**config.mk**
```make
export PLATFORM = asap7
export DESIGN_NAME = cs_accum_cpa_flat
export DESIGN_NICKNAME = d
export VERILOG_FILES = /design/src/rtl/cs_accum_cpa_if.sv /design/src/rtl/cs_accum_cpa.sv /design/src/flat_wrapper.sv
export SDC_FILE = /design/constraint.sdc
export NUM_CORES = 1
export LEC_CHECK = 0
export BUFFER_PORTS_ARGS = -buffer_cell BUFx3_ASAP7_75t_R
export CORE_ASPECT_RATIO = 0.75
export CORE_MARGIN = 1.5
export CORE_UTILIZATION = 60
export CORNER = BC
export DETAILED_ROUTE_END_ITERATION = 7
export PLACE_DENSITY = 0.93
export REMOVE_ABC_BUFFERS = 1
export SETUP_SLACK_MARGIN = 30.0
export SYNTH_ARGS = -nofsm -noshare
export SYNTH_HDL_FRONTEND = slang
export SYNTH_SLANG_ARGS = --single-unit
```
**constraint.sdc**
```tcl
# times in ps, capacitances in fF
create_clock -name clk -period 660 [get_ports clk]
set_input_delay 33 -clock clk [delete_from_list [all_inputs] [get_ports clk]]
set_output_delay 33 -clock clk [all_outputs]
set_load 1 [all_outputs]
```
**src/rtl/cs_accum_cpa_if.sv**
```systemverilog
// cs_accum_cpa_if -- handshake/data bundle for the carry-save accumulator.
//   Input side : in_valid, in_ready, in_last, in_a..in_d (OP_W each)
//   Output side: out_valid, out_ready, out_data (ACC_W), busy
//   master : drives operands and out_ready (producer/consumer side)
//   slave  : the accumulator itself
interface cs_accum_cpa_if #(
    parameter int OP_W  = 16,
    parameter int ACC_W = 40
);
    logic             in_valid;
    logic             in_ready;
    logic             in_last;
    logic [OP_W-1:0]  in_a;
    logic [OP_W-1:0]  in_b;
    logic [OP_W-1:0]  in_c;
    logic [OP_W-1:0]  in_d;
    logic             out_valid;
    logic             out_ready;
    logic [ACC_W-1:0] out_data;
    logic             busy;

    modport master (
        output in_valid, in_last, in_a, in_b, in_c, in_d, out_ready,
        input  in_ready, out_valid, out_data, busy
    );

    modport slave (
        input  in_valid, in_last, in_a, in_b, in_c, in_d, out_ready,
        output in_ready, out_valid, out_data, busy
    );
endinterface

```
**src/rtl/cs_accum_cpa.sv**
```systemverilog
// cs_accum_cpa -- multi-operand carry-save accumulator with a chunked CPA.
// Four unsigned operands per beat are folded into a redundant sum/carry
// pair through two rows of 4:2 compressors. The last beat of a group starts
// a CPA_W-bit-per-cycle carry-propagate pass that resolves S+C into R,
// which is then presented on out_data until the consumer accepts it.
// Ports:
//   clk  : rising-edge clock
//   rst  : synchronous active-high reset
//   bus  : cs_accum_cpa_if.slave (operand beat handshake, result handshake,
//          busy status)
module cs_accum_cpa #(
    parameter int OP_W  = 16,
    parameter int ACC_W = 40,
    parameter int CPA_W = 10
) (
    input logic           clk,
    input logic           rst,
    cs_accum_cpa_if.slave bus
);
    localparam int N  = ACC_W / CPA_W;
    localparam int KW = (N > 1) ? $clog2(N) : 1;

    typedef enum logic [1:0] {
        ST_ACCUM,
        ST_CPA,
        ST_DONE
    } state_t;

    state_t           r_state;
    logic [ACC_W-1:0] r_s;
    logic [ACC_W-1:0] r_c;
    logic [ACC_W-1:0] r_res;
    logic [KW-1:0]    r_k;
    logic             r_cy;
    logic             r_out_valid;

    logic [ACC_W-1:0] w_a, w_b, w_c, w_d;
    logic [ACC_W-1:0] w_s1, w_c1, w_s2, w_c2;
    logic [CPA_W-1:0] w_s_chunk, w_c_chunk;
    logic [CPA_W:0]   w_chunk_sum;

    // One row of 4:2 cells. cout_b of bit i feeds cin of bit i+1 (the top
    // one falls off); cout_a forms the carry vector shifted left by one.
    function automatic void cmprs_4to2(
        input  logic [ACC_W-1:0] a,
        input  logic [ACC_W-1:0] b,
        input  logic [ACC_W-1:0] c,
        input  logic [ACC_W-1:0] d,
        output logic [ACC_W-1:0] sum,
        output logic [ACC_W-1:0] carry
    );
        logic             cin;
        logic             t;
        logic             cb;
        logic [ACC_W-1:0] ca;
        cin = 1'b0;
        ca  = '0;
        sum = '0;
        for (int unsigned i = 0; i < ACC_W; i++) begin
            t      = a[i] ^ b[i] ^ c[i];
            cb     = (a[i] & b[i]) | (a[i] & c[i]) | (b[i] & c[i]);
            sum[i] = t ^ d[i] ^ cin;
            ca[i]  = (t & d[i]) | (t & cin) | (d[i] & cin);
            cin    = cb;
        end
        carry = ca << 1;
    endfunction

    assign w_a = ACC_W'(bus.in_a);
    assign w_b = ACC_W'(bus.in_b);
    assign w_c = ACC_W'(bus.in_c);
    assign w_d = ACC_W'(bus.in_d);

    always_comb begin
        w_s1 = '0;
        w_c1 = '0;
        w_s2 = '0;
        w_c2 = '0;
        cmprs_4to2(w_a, w_b, w_c, w_d, w_s1, w_c1);
        cmprs_4to2(w_s1, w_c1, r_s, r_c, w_s2, w_c2);
    end

    // Chunk k of S and C plus the carry from chunk k-1.
    assign w_s_chunk   = CPA_W'(r_s >> (r_k * CPA_W));
    assign w_c_chunk   = CPA_W'(r_c >> (r_k * CPA_W));
    assign w_chunk_sum = {1'b0, w_s_chunk} + {1'b0, w_c_chunk} + (CPA_W+1)'(r_cy);

    always_ff @(posedge clk) begin
        if (rst) begin
            r_state     <= ST_ACCUM;
            r_s         <= '0;
            r_c         <= '0;
            r_res       <= '0;
            r_k         <= '0;
            r_cy        <= 1'b0;
            r_out_valid <= 1'b0;
        end else begin
            case (r_state)
                ST_ACCUM: begin
                    if (bus.in_valid) begin
                        r_s <= w_s2;
                        r_c <= w_c2;
                        if (bus.in_last) begin
                            r_state <= ST_CPA;
                            r_k     <= '0;
                            r_cy    <= 1'b0;
                        end
                    end
                end
                ST_CPA: begin
                    r_res[r_k*CPA_W +: CPA_W] <= w_chunk_sum[CPA_W-1:0];
                    r_cy <= w_chunk_sum[CPA_W];
                    r_k  <= r_k + 1'b1;
                    if (r_k == KW'(N - 1)) begin
                        r_state     <= ST_DONE;
                        r_out_valid <= 1'b1;
                        r_k         <= '0;
                    end
                end
                ST_DONE: begin
                    if (bus.out_ready) begin
                        r_s         <= '0;
                        r_c         <= '0;
                        r_out_valid <= 1'b0;
                        r_state     <= ST_ACCUM;
                    end
                end
                default: r_state <= ST_ACCUM;
            endcase
        end
    end

    assign bus.in_ready  = (r_state == ST_ACCUM);
    assign bus.out_valid = r_out_valid;
    assign bus.out_data  = r_res;
    assign bus.busy      = (r_state != ST_ACCUM) | (|r_s) | (|r_c);
endmodule
```
**src/flat_wrapper.sv**
```systemverilog
// flat-port wrapper written by rule: the top's interface ports become plain ports
module cs_accum_cpa_flat 
#(
    parameter int OP_W  = 16,
    parameter int ACC_W = 40,
    parameter int CPA_W = 10
)
  (clk, rst, bus_in_valid, bus_in_last, bus_in_a, bus_in_b, bus_in_c, bus_in_d, bus_out_ready, bus_in_ready, bus_out_valid, bus_out_data, bus_busy);
  cs_accum_cpa_if #(.OP_W(OP_W), .ACC_W(ACC_W)) bus_i ();
  input logic clk;
  input logic rst;
  input wire logic [$bits(bus_i.in_valid)-1:0] bus_in_valid;
  input wire logic [$bits(bus_i.in_last)-1:0] bus_in_last;
  input wire logic [$bits(bus_i.in_a)-1:0] bus_in_a;
  input wire logic [$bits(bus_i.in_b)-1:0] bus_in_b;
  input wire logic [$bits(bus_i.in_c)-1:0] bus_in_c;
  input wire logic [$bits(bus_i.in_d)-1:0] bus_in_d;
  input wire logic [$bits(bus_i.out_ready)-1:0] bus_out_ready;
  output wire logic [$bits(bus_i.in_ready)-1:0] bus_in_ready;
  output wire logic [$bits(bus_i.out_valid)-1:0] bus_out_valid;
  output wire logic [$bits(bus_i.out_data)-1:0] bus_out_data;
  output wire logic [$bits(bus_i.busy)-1:0] bus_busy;
  assign bus_i.in_valid = bus_in_valid;
  assign bus_i.in_last = bus_in_last;
  assign bus_i.in_a = bus_in_a;
  assign bus_i.in_b = bus_in_b;
  assign bus_i.in_c = bus_in_c;
  assign bus_i.in_d = bus_in_d;
  assign bus_i.out_ready = bus_out_ready;
  assign bus_in_ready = bus_i.in_ready;
  assign bus_out_valid = bus_i.out_valid;
  assign bus_out_data = bus_i.out_data;
  assign bus_busy = bus_i.busy;
  cs_accum_cpa #(.OP_W(OP_W), .ACC_W(ACC_W), .CPA_W(CPA_W)) u_core (.clk(clk), .rst(rst), .bus(bus_i));
endmodule
```
==> metrics.md, run 1 <==
| Metric | Value |
|---|---|
| Status | finished, violations left |
| Failing checks | hold timing |
| WL final | about 2500 um |
| Post-CTS sizing | 0 |
| Max_cap viols | 0 |
| Post-synthesis register bit count | between 100 and 150 |
| Post-route antenna net violation count | 0 |
| DRT iter0 DRCs | around 270 |
| Power Internal | 814 uW |
| Number of library cell types mapped by synthesis | 39 |
| Syn Std Cell Area | around 120 um2 |
| CTS tree | done |
| Critical Path Source Type | flip-flop |
| Clock Skew | between 10 and 15 ps |
| Detail Route M3 WL | 1170 um |
| Placed wire-length estimate | approximately 1900 um |
| Die extent in x | 19.5 um |
| Buffers on Ports | 111 |
| Root Driver | BUFx4 |
| Tcrit/Tclk final | 0.648 |
| DR vias/cell | 7.42 |
| Final setup viols | 0 |
| Worst slew margin | 0.274 |
| Actual slew at the worst max-slew pin | around 230 ps |
| Setup CP Type | flip-flop to flip-flop |
| H-tree depth | 4 |
| DRC violations left | 0 |
| CTS buffer count | 17 |
| Placed Area | between 100 and 150 um2 |
| Final #Nets | around 1.2k |
| Clock network fraction of design power | 0.244 |
| Total Routing Usage GR | 0.102 |
| Pre-antenna DRT Iters | 4 |
| First-pass GRT wire length | 3980 um |
| M2 wire length | about 900 um |
| Ys async rst share | 0 |
| Comb pwr share | 0.451 |
| Vias in the first global route | slightly above 8k |
| Minimum clock period | around 430 ps |
| Arr. time, crit path | ~500 ps |
| Sequential power share | 0.305 |
| Clock Path Buffers | 2 |
| Routed len/inst | around 2.1 um |
| Crit. End Element | flip-flop |
| Avg Cell Area, Syn | between 0.1 and 0.15 um2 |
| Clock latency on the worst-skew pair | 70 ps |
| CP max FO | 32 |
| Largest net degree at the start of global routing | 73 |
| Power density cells | roughly 9100 mW/mm2 |
| Final hold violation count | 1 |
| Share of cells above drive strength 1 | 0.374 |
| Via Count | ~9.0k |
| Setup bufs post-CTS | 0 |
| Global placement routability congestion | 0.591 |
| Area growth syn-to-layout | 10.6% |
| Fmax | ~2300 MHz |
| # rows | 45 |
| Worst hold margin | -0.436 ps |
| Die height | about 15 um |
| Post-CTS Hold Fix Bufs | 2 |
| Setup TNS | 0 ps |
| Synth Instances | slightly above 1k |
| Synth Flop Type | DFFHQNx1 |
| WP data required | between 700 and 800 ps |
| Max VDD drop | 4.95 mV |
| Commonest non-fill, non-tap cell in the layout | INVx1 |
| Most frequent cells in the layout | INVx1 (237), DFFHQNx1 (123), BUFx3 (114), OA21x2 (73), NAND2x1 (63) |
| Post-synthesis sequential area ratio | 0.297 |
| Core footprint | roughly 200 um2 |
| RSZ-0062 raised after global routing | no |
| Ports | between 100 and 150 |
| Initial Utilization | 0.611 |
| M4 wire len | about 370 um |
| Max-slew violations | 0 |
| Total gr overflow | 0 |
| CTS Sinks | 124 |
| Die area | around 300 um2 |
| Post-layout util | 0.676 |
| Hold WC Path Type | input port to flip-flop |
| P_sw | around 420 uW |
| Synth warn | 1 |
| Reg clk slew, reported paths | between 10 and 15 ps |
| Final instance area | between 100 and 150 um2 |
| N_diodes | 0 |
| Sw Ratio | 0.338 |
| Leakage | 0.0934 uW |
-- sequential cells by signal (all words and copies together) (netlist names) --
register / count
u_core.r_s: 40
u_core.bus.out_data: 40
u_core.r_state: 2
u_core.bus.out_valid: 1
u_core.r_cy: 1
u_core.r_k: 2
u_core.r_c: 38
-- worst paths after layout --
path,endpoint,cells past startpoint,slack (ps),from
setup reg to reg,u_core.bus.out_data[6],10,232,u_core.r_k[1]
hold / removal,u_core.r_state[0],3,-0.4,bus_in_valid
hold reg to reg,u_core.bus.out_data[19],2,46,u_core.bus.out_data[19]
setup / recovery,u_core.bus.out_data[6],10,232,u_core.r_k[1]
-- power by group through the flow --
stage / Combinational [uW] / Clock (uW) / Sequential (uW)
2_1_floorplan: 498 / 0 / 374
3_3_place_gp: 541 / 0 / 383
3_5_place_dp: 550 / 0 / 383
4_1_cts: 553 / 299 / 374
5_1_grt: 574 / 309 / 377
6_report: 555 / 301 / 375
-- stage by stage --
| step | total power, uW | setup WS [ps] | std cells |
|---|---|---|---|
| 6_report | 1230 | 232 | 1209 |
| 5_1_grt | 1260 | 218 | 1209 |
| 4_1_cts | 1230 | 237 | 1207 |
| 3_5_place_dp | 933 | 233 | 1173 |
| 3_3_place_gp | 924 | 238 | 1173 |
| 2_1_floorplan | 872 | 225 | 969 |
-- critical path, stage by stage (launching register included) --
cell	delay [ps]
DFFHQNx1	99
INVx1	86
OA211x2	62
NOR2x1	13
FAx1	23
FAx1	23
INVx1	13
OA211x2	28
AO21x1	19
XOR2x2	28
OA21x2	17
-- routing by layer --
layer / share of wire / track usage / up-vias
M1: - / - / 3352
M2: 0.36 / 0.239 / 4795
M3: 0.46 / 0.196 / 748
M4: 0.15 / 0.0398 / 80
M5: 0.033 / 0.0244 / 0
M6: 0 / 0 / 0
M7: 0 / 0 / -
-- cell usage after synthesis, types with 9 or more instances --
| cell type | count | share of area |
|---|---|---|
| INVx1 | 237 | 0.085 |
| DFFHQNx1 | 124 | 0.30 |
| OA21x2 | 73 | 0.061 |
| NAND2x1 | 63 | 0.045 |
| OA211x2 | 56 | 0.054 |
| NOR2x1 | 51 | 0.037 |
| FAx1 | 49 | 0.082 |
| AO21x1 | 44 | 0.032 |
| BUFx2 | 43 | 0.026 |
| XNOR2x2 | 40 | 0.053 |
| OR3x1 | 35 | 0.025 |
| AND2x2 | 30 | 0.022 |
| AND3x1 | 23 | 0.016 |
| MAJx2 | 21 | 0.023 |
| AOI21x1 | 19 | 0.018 |
| OAI22x1 | 18 | 0.022 |
| AND4x1 | 17 | 0.014 |
| OR2x2 | 13 | 0.0093 |
| AND5x1 | 9 | 0.0086 |
| OA33x2 | 9 | 0.011 |
-- kinds of logic (layout without fill, tap and decap cells) --
kind of cell,after synthesis,after routing,synth area share
AO/OA/AOI/OAI,242,242,0.225
XOR/XNOR,51,51,0.0674
adder cells (fa/ha/maj),70,70,0.105
buffers and inverters,292,388,0.124
flip-flops,124,124,0.297
AND/OR/NAND/NOR,244,244,0.182
-- layout make-up --
type	instances	area [um2]
timing repair buffer	118	10.3
inverter	238	10.4
clock inverter	13	1.12
multi-input combinational	607	70.6
fill	915	64.5
sequential	124	36.2
clock buffer	19	3.67
tap	90	2.62
No activity file was read; power rests on OpenSTA's default activity.
==> run 2, diff against run 1 <==
Settings changed: CORE_UTILIZATION 60 to 54, PLACE_DENSITY 0.93 to 0.89.
Clock period 660 ps to 380 ps, I/O delays scaled along.
==> run 2 against run 1 <==
  * The flow now finishes without violations
  * First-iteration DRC count grew 3.8%
  * Register-to-register slack lost 160 ps
  * Setup slack lost 160 ps
  * Routed wire length grew 3.3%
  * Sequential power grew 73%
  * Critical path depth shrank 1
  * Global-route usage shrank 0.59 points
  * Clock power grew 99%
  * Core utilization shrank 5.2 points
  * Final cell count grew 1.5%
  * Sequential share of layout area shrank 0.47 points
  * Largest power group unchanged
==> metrics.md, run 2 (same netlist as run 1, synthesis figures left out) <==
| Metric | Value |
|---|---|
| DR vias/cell | 7.36 (-0.92%) |
| Max-slew violations | 0 (unchanged) |
| M4 wire len | 363 um (-2.4%) |
| Final #Nets | 1,238 (+1.1%) |
| Final instance count without filler cells | 1,227 (+1.5%) |
| CP max FO | 39 (+22%) |
| Power density cells | 16,100 mW/mm2 (+77%) |
| Post-CTS sizing | 0 (unchanged) |
| Total Routing Usage GR | 0.0966 (-0.00589) |
| Share of cells above drive strength 1 | 0.381 (+0.00774) |
| Reg clk slew, reported paths | 11 ps (about the same) |
| Die extent in x | 20.4 um (+4.6%) |
| Fmax | 3220 MHz (+38%) |
| Leakage | 0.0960 uW (+2.7%) |
| Largest net degree at the start of global routing | 57 (-22%) |
| H-tree depth | 4 (unchanged) |
| N_diodes | 0 (unchanged) |
| CTS buffer count | 17 (unchanged) |
| Die height | 16.0 um (+4.4%) |
| Status | finished, final reports clean |
| Highest Signal Layer | M5 |
| Initial Utilization | 0.554 (-0.0570) |
| Post-Place Cells | 1,188 (+1.3%) |
| Minimum clock period | 310 ps (-118 ps) |
| Pre-antenna DRT Iters | 4 (unchanged) |
| RSZ-0062 raised after global routing | no |
| Final setup viols | 0 (unchanged) |
| # rows | 47 (+4.4%) |
| Final hold violation count | 0 (-1) |
| CTS tree | done |
| Post-CTS Hold Fix Bufs | 7 (+5) |
| Clock latency on the worst-skew pair | 63 ps (-7 ps) |
| Worst slew margin | 0.541 (+0.267) |
| Core footprint | 220 um2 (+10%) |
| Setup bufs post-CTS | 0 (unchanged) |
| Max_cap viols | 0 (unchanged) |
| Commonest non-fill, non-tap cell in the layout | INVx1 |
| M2 wire length | 966 um (+7.7%) |
| Global placement routability congestion | 0.576 (-2.7%) |
| Routed len/inst | 2.12 um (+1.8%) |
| Die area | 326 um2 (+9.1%) |
| Detail Route M3 WL | 1210 um (+3.4%) |
| Hold WC Path Type | input port to flip-flop |
| Arr. time, crit path | 363 ps (-123 ps) |
| Critical Path Source Type | flip-flop |
| DRC violations left | 0 (unchanged) |
| Crit. End Element | flip-flop |
| Total gr overflow | 0 (unchanged) |
| Actual slew at the worst max-slew pin | 147 ps (-85.5 ps) |
| Setup TNS | 0 ps (unchanged) |
| First-pass GRT wire length | 4110 um (+3.2%) |
| WP data required | 433 ps (-286 ps) |
| Most frequent cells in the layout | INVx1 (237), DFFHQNx1 (123), BUFx3 (121), OA21x2 (73), NAND2x1 (63) |
| Area growth syn-to-layout | 12.6% |
| Max VDD drop | 5.95 mV (+20%) |
| Final Power | 2210 uW (+80%) |
| Vias in the first global route | 8,227 (+0.15%) |
| Setup CP Type | flip-flop to flip-flop |
| Post-route antenna net violation count | 0 (unchanged) |
| Ports | 112 (unchanged) |
| Post-layout util | 0.624 (-0.0522) |
| WL final | 2600 um (+3.3%) |
| Clock Path Buffers | 2 (unchanged) |
| Placed wire-length estimate | 2000 um (+5.3%) |
| Buffers on Ports | 111 (unchanged) |
| Clock Skew | 4.73 ps (-8.37 ps) |
| DRT iter0 DRCs | 276 (+3.8%) |
| Tcrit/Tclk final | 0.816 (+0.168) |
| CTS Sinks | 124 (unchanged) |
| Via Count | 9,025 (+0.56%) |
| Root Driver | BUFx4 |
run 2: cell count changes in the layout (fill, tap and decap cells not counted):
cell	previous run	this run
BUFx12	1	4
BUFx2	5	8
BUFx24	0	1
BUFx3	114	121
BUFx4f	0	3
BUFx6f	0	4
INVx3	8	5
INVx5	6	2
run 2: final timing paths:
check                            endpoint               startpoint  cells after the start  slack (ps)
setup / recovery   u_core.bus.out_data[7]            u_core.r_k[0]                      9          70
hold / removal              u_core.r_s[0]            bus_out_ready                      4           4
setup reg to reg   u_core.bus.out_data[7]            u_core.r_k[0]                      9          70
hold reg to reg   u_core.bus.out_data[39]  u_core.bus.out_data[39]                      2          47
run 2: stage by stage:
| step | setup WS (ps) | hold WS (ps) | instance area [um2] |
|---|---|---|---|
| after CTS | 71.2 | 1.36 | 137 |
| after global placement | 70.7 | 43.1 | 131 |
| after detailed placement | 67.8 | 43.4 | 131 |
| final | 69.9 | 3.60 | 137 |
| after floorplan | -55.2 | 13.7 | 117 |
| after global routing | 61.0 | 2.44 | 137 |
run 2: cell type report:
cell class | count | area [um2]
Clock buffer | 26 | 5.16
Multi-Input combinational cell | 607 | 70.6
Tap cell | 94 | 2.74
Sequential cell | 124 | 36.2
Clock inverter | 6 | 0.496
Fill cell | 1025 | 82.7
Inverter | 238 | 10.4
Timing Repair Buffer | 132 | 11.7
run 2: where the power goes:
group	internal, uW	switching, uW	leakage, uW
Clock	385	213	0.00524
Sequential	570	77.0	0.0204
Combinational	551	418	0.0703
run 2: metal layers:
layer	track usage	up-vias
M5	0.0216	0
M6	0	0
M1	-	3382
M2	0.233	4808
M4	0.0339	72
M7	0	-
M3	0.183	763
run 2: worst max-delay path, stage by stage (launching register included):
cell and delay (ps):
DFFHQNx2 61, BUFx3 44, AND2x2 30, AO211x2 20
OA211x2 31, OA22x2 18, AO221x2 30, AO31x2 17
XOR2x2 27, OA21x2 17
==> run 3, diff against run 2 <==
Clock period 380 ps to 265 ps, I/O delays scaled along.
==> run 3 against run 2 <==
  * The run now ends with setup timing unresolved
  * Clock skew shrank 0.57 ps
  * Fmax grew 14%
  * Core utilization grew 4.8 points
  * Register-to-register slack lost 76 ps
  * Sequential power grew 38%
  * Sequential cell count is the same
  * Critical endpoint unchanged
  * Clock-buffer cell count grew 1
  * Hold slack lost 2.8 ps
  * Combinational power grew 71%
  * Sequential share of layout area shrank 1.8 points
==> metrics.md, run 3 (same netlist as run 1, synthesis figures left out) <==
| Metric | Value |
|---|---|
| Highest Signal Layer | M6 |
| Setup ws final | -6.53 ps (-76.4 ps) |
| Final instance count without filler cells | 1,333 (+8.6%) |
| Vias in the first global route | 8,841 (+7.5%) |
| WP data required | 319 ps (-114 ps) |
| Area growth syn-to-layout | 21.2% |
| Detail Route M3 WL | 1300 um (+8.1%) |
| Tcrit/Tclk final | 1.02 (+0.208) |
| Final Power | 3470 uW (+57%) |
| Die area | 326 um2 (unchanged) |
| Reg clk slew, reported paths | 11 ps (about the same) |
| Post-route antenna net violation count | 0 (unchanged) |
| Minimum clock period | 272 ps (-38.6 ps) |
| Post-Place Cells | 1,273 (+7.2%) |
| Max VDD drop | 8.38 mV (+41%) |
| Failing checks | setup timing |
| Reg2reg start | u_core.r_k[0] |
| Final hold violation count | 0 (unchanged) |
| M2 wire length | 977 um (+1.1%) |
| Final #Nets | 1,344 (+8.6%) |
| RSZ-0062 raised after global routing | yes |
| Clock latency on the worst-skew pair | 63 ps (about the same) |
| Total gr overflow | 0 (unchanged) |
| # rows | 47 (unchanged) |
| Critical Path Source Type | flip-flop |
| Most used cell, CP | BUFx6f |
| M4 wire len | 436 um (+20%) |
| Crit. End Element | flip-flop |
| Die extent in x | 20.4 um (unchanged) |
| Core footprint | 220 um2 (unchanged) |
| Slowest stage delay, CP | 48 ps (-13 ps) |
| Clock Skew | 4.15 ps (-0.573 ps) |
| Arr. time, crit path | 326 ps (-38 ps) |
| Slowest stage cell, crit path | DFFHQNx2 |
| Max_cap viols | 0 (unchanged) |
| Worst slew margin | 0.515 (-0.0257) |
| H-tree depth | 4 (unchanged) |
| Actual slew at the worst max-slew pin | 155 ps (+8.21 ps) |
| Via Count | 9,564 (+6.0%) |
| Worst Path Buf+Inv | 2 (+1) |
| Fmax | 3680 MHz (+14%) |
| Setup CP Type | flip-flop to flip-flop |
| Hold WC Path Type | input port to flip-flop |
| Die height | 16.0 um (unchanged) |
| Power density cells | 23,500 mW/mm2 (+46%) |
| WL final | 2820 um (+8.1%) |
| Global placement routability congestion | 0.589 (+2.2%) |
| Final setup viols | 24 (+24) |
| First-pass GRT wire length | 4400 um (+7.1%) |
| Initial Utilization | 0.554 (unchanged) |
| DRT iter0 DRCs | 288 (+4.3%) |
| Critical path origin | u_core.r_k[0] |
| Leakage | 0.110 uW (+15%) |
| N_diodes | 0 (unchanged) |
| CTS Sinks | 124 (unchanged) |
| Buffers on Ports | 111 (unchanged) |
| Status | finished, violations left |
| Critical path cell sequence | BUFx6f > BUFx6f > NAND2x1 > OA211x2 > AO21x2 > AO22x1 > AO221x2 > AO31x2 > XOR2x2 > OA21x2 |
| Clock Path Buffers | 2 (unchanged) |
| DR vias/cell | 7.17 (-2.5%) |
| Commonest non-fill, non-tap cell in the layout | INVx1 |
| Pre-antenna DRT Iters | 4 (unchanged) |
| CTS buffer count | 17 (unchanged) |
| CTS tree | done |
| Most frequent cells in the layout | INVx1 (237), BUFx3 (218), DFFHQNx1 (115), OA21x2 (73), NAND2x1 (61) |
| Ports | 112 (unchanged) |
| Hold path start | bus_out_ready |
| Routed len/inst | 2.11 um (-0.46%) |
| Root Driver | BUFx4 |
| CP max FO | 20 (-49%) |
| Post-layout util | 0.672 (+0.0475) |
| Max-slew violations | 0 (unchanged) |
| Placed wire-length estimate | 2160 um (+8.0%) |
| DRC violations left | 0 (unchanged) |
| Crit-path leading delay family | compound AO/OA/AOI/OAI gates |
| Largest net degree at the start of global routing | 52 (-8.8%) |
| Share of cells above drive strength 1 | 0.445 (+0.0634) |
| Total Routing Usage GR | 0.104 (+0.00704) |
## run 3: changes by cell type in the layout (fill, tap and decap cells not counted), moves of 2 or more
| cell | before | now |
|---|---|---|
| DFFHQNx1 | 123 | 115 |
| BUFx6f | 4 | 8 |
| BUFx3 | 121 | 218 |
| NOR2x1 | 51 | 49 |
| BUFx4f | 3 | 5 |
| DFFHQNx2 | 1 | 9 |
| BUFx24 | 1 | 3 |
| NAND2x1 | 63 | 61 |
| BUFx2 | 8 | 11 |
| NAND2x2 | 0 | 2 |
| NOR2x2 | 1 | 3 |
| BUFx12 | 4 | 2 |
## run 3: final cells by class
type | instances | area (um2)
timing repair buffer | 238 | 21.3
clock inverter | 5 | 0.394
clock buffer | 27 | 5.69
fill | 934 | 72.2
tap | 94 | 2.74
multi-input combinational | 607 | 70.9
inverter | 238 | 10.4
sequential | 124 | 36.3
## run 3: final timing paths
| path | to | slack, ps | cells past startpoint |
|---|---|---|---|
| min reg2reg | u_core.bus.out_data[19] | 47 | 2 |
| max reg2reg | u_core.bus.out_data[7] | -7 | 10 |
| max | u_core.bus.out_data[7] | -7 | 10 |
| min | u_core.bus.out_valid | 0.8 | 5 |
## run 3: what timing repair did
| action | in CTS | in global routing |
|---|---|---|
| resized for setup | 7 | 8 |
| pin swaps | 15 | 11 |
| cloned | 1 | 0 |
| setup buffers | 4 | 14 |
| hold buffers | 9 | 0 |
| hold endpoints to repair | 6 | 0 |
| setup endpoints to repair | 34 | 38 |
## run 3: layer usage
metal  GRT usage  up-vias
M4        0.0430      108
M3         0.194      835
M7             0        -
M6             0        0
M1             -     3593
M2         0.242     5024
M5        0.0275        4
## run 3: power breakdown
part / internal, uW / switching, uW
Combinational: 963 / 694
Clock: 608 / 313
Sequential: 819 / 74.0
## run 3: worst min-delay path, delay by kind of cell
kind | cells | cell delay, ps
buffers and inverters | 3 | 39
AOI/OAI and AO/OA | 2 | 21
## run 3: per-stage QoR
stage               setup TNS, ps  hold WS (ps)  cell area, um2  setup WS, ps
floorplan                  -13944          7.98             117          -170
global placement            -41.0          38.2             139         -3.23
detailed placement           -116          38.3             139         -7.43
CTS                         -28.8          1.21             146         -3.40
global route                 -251         0.703             148         -11.9
finish                      -99.5         0.827             148         -6.53
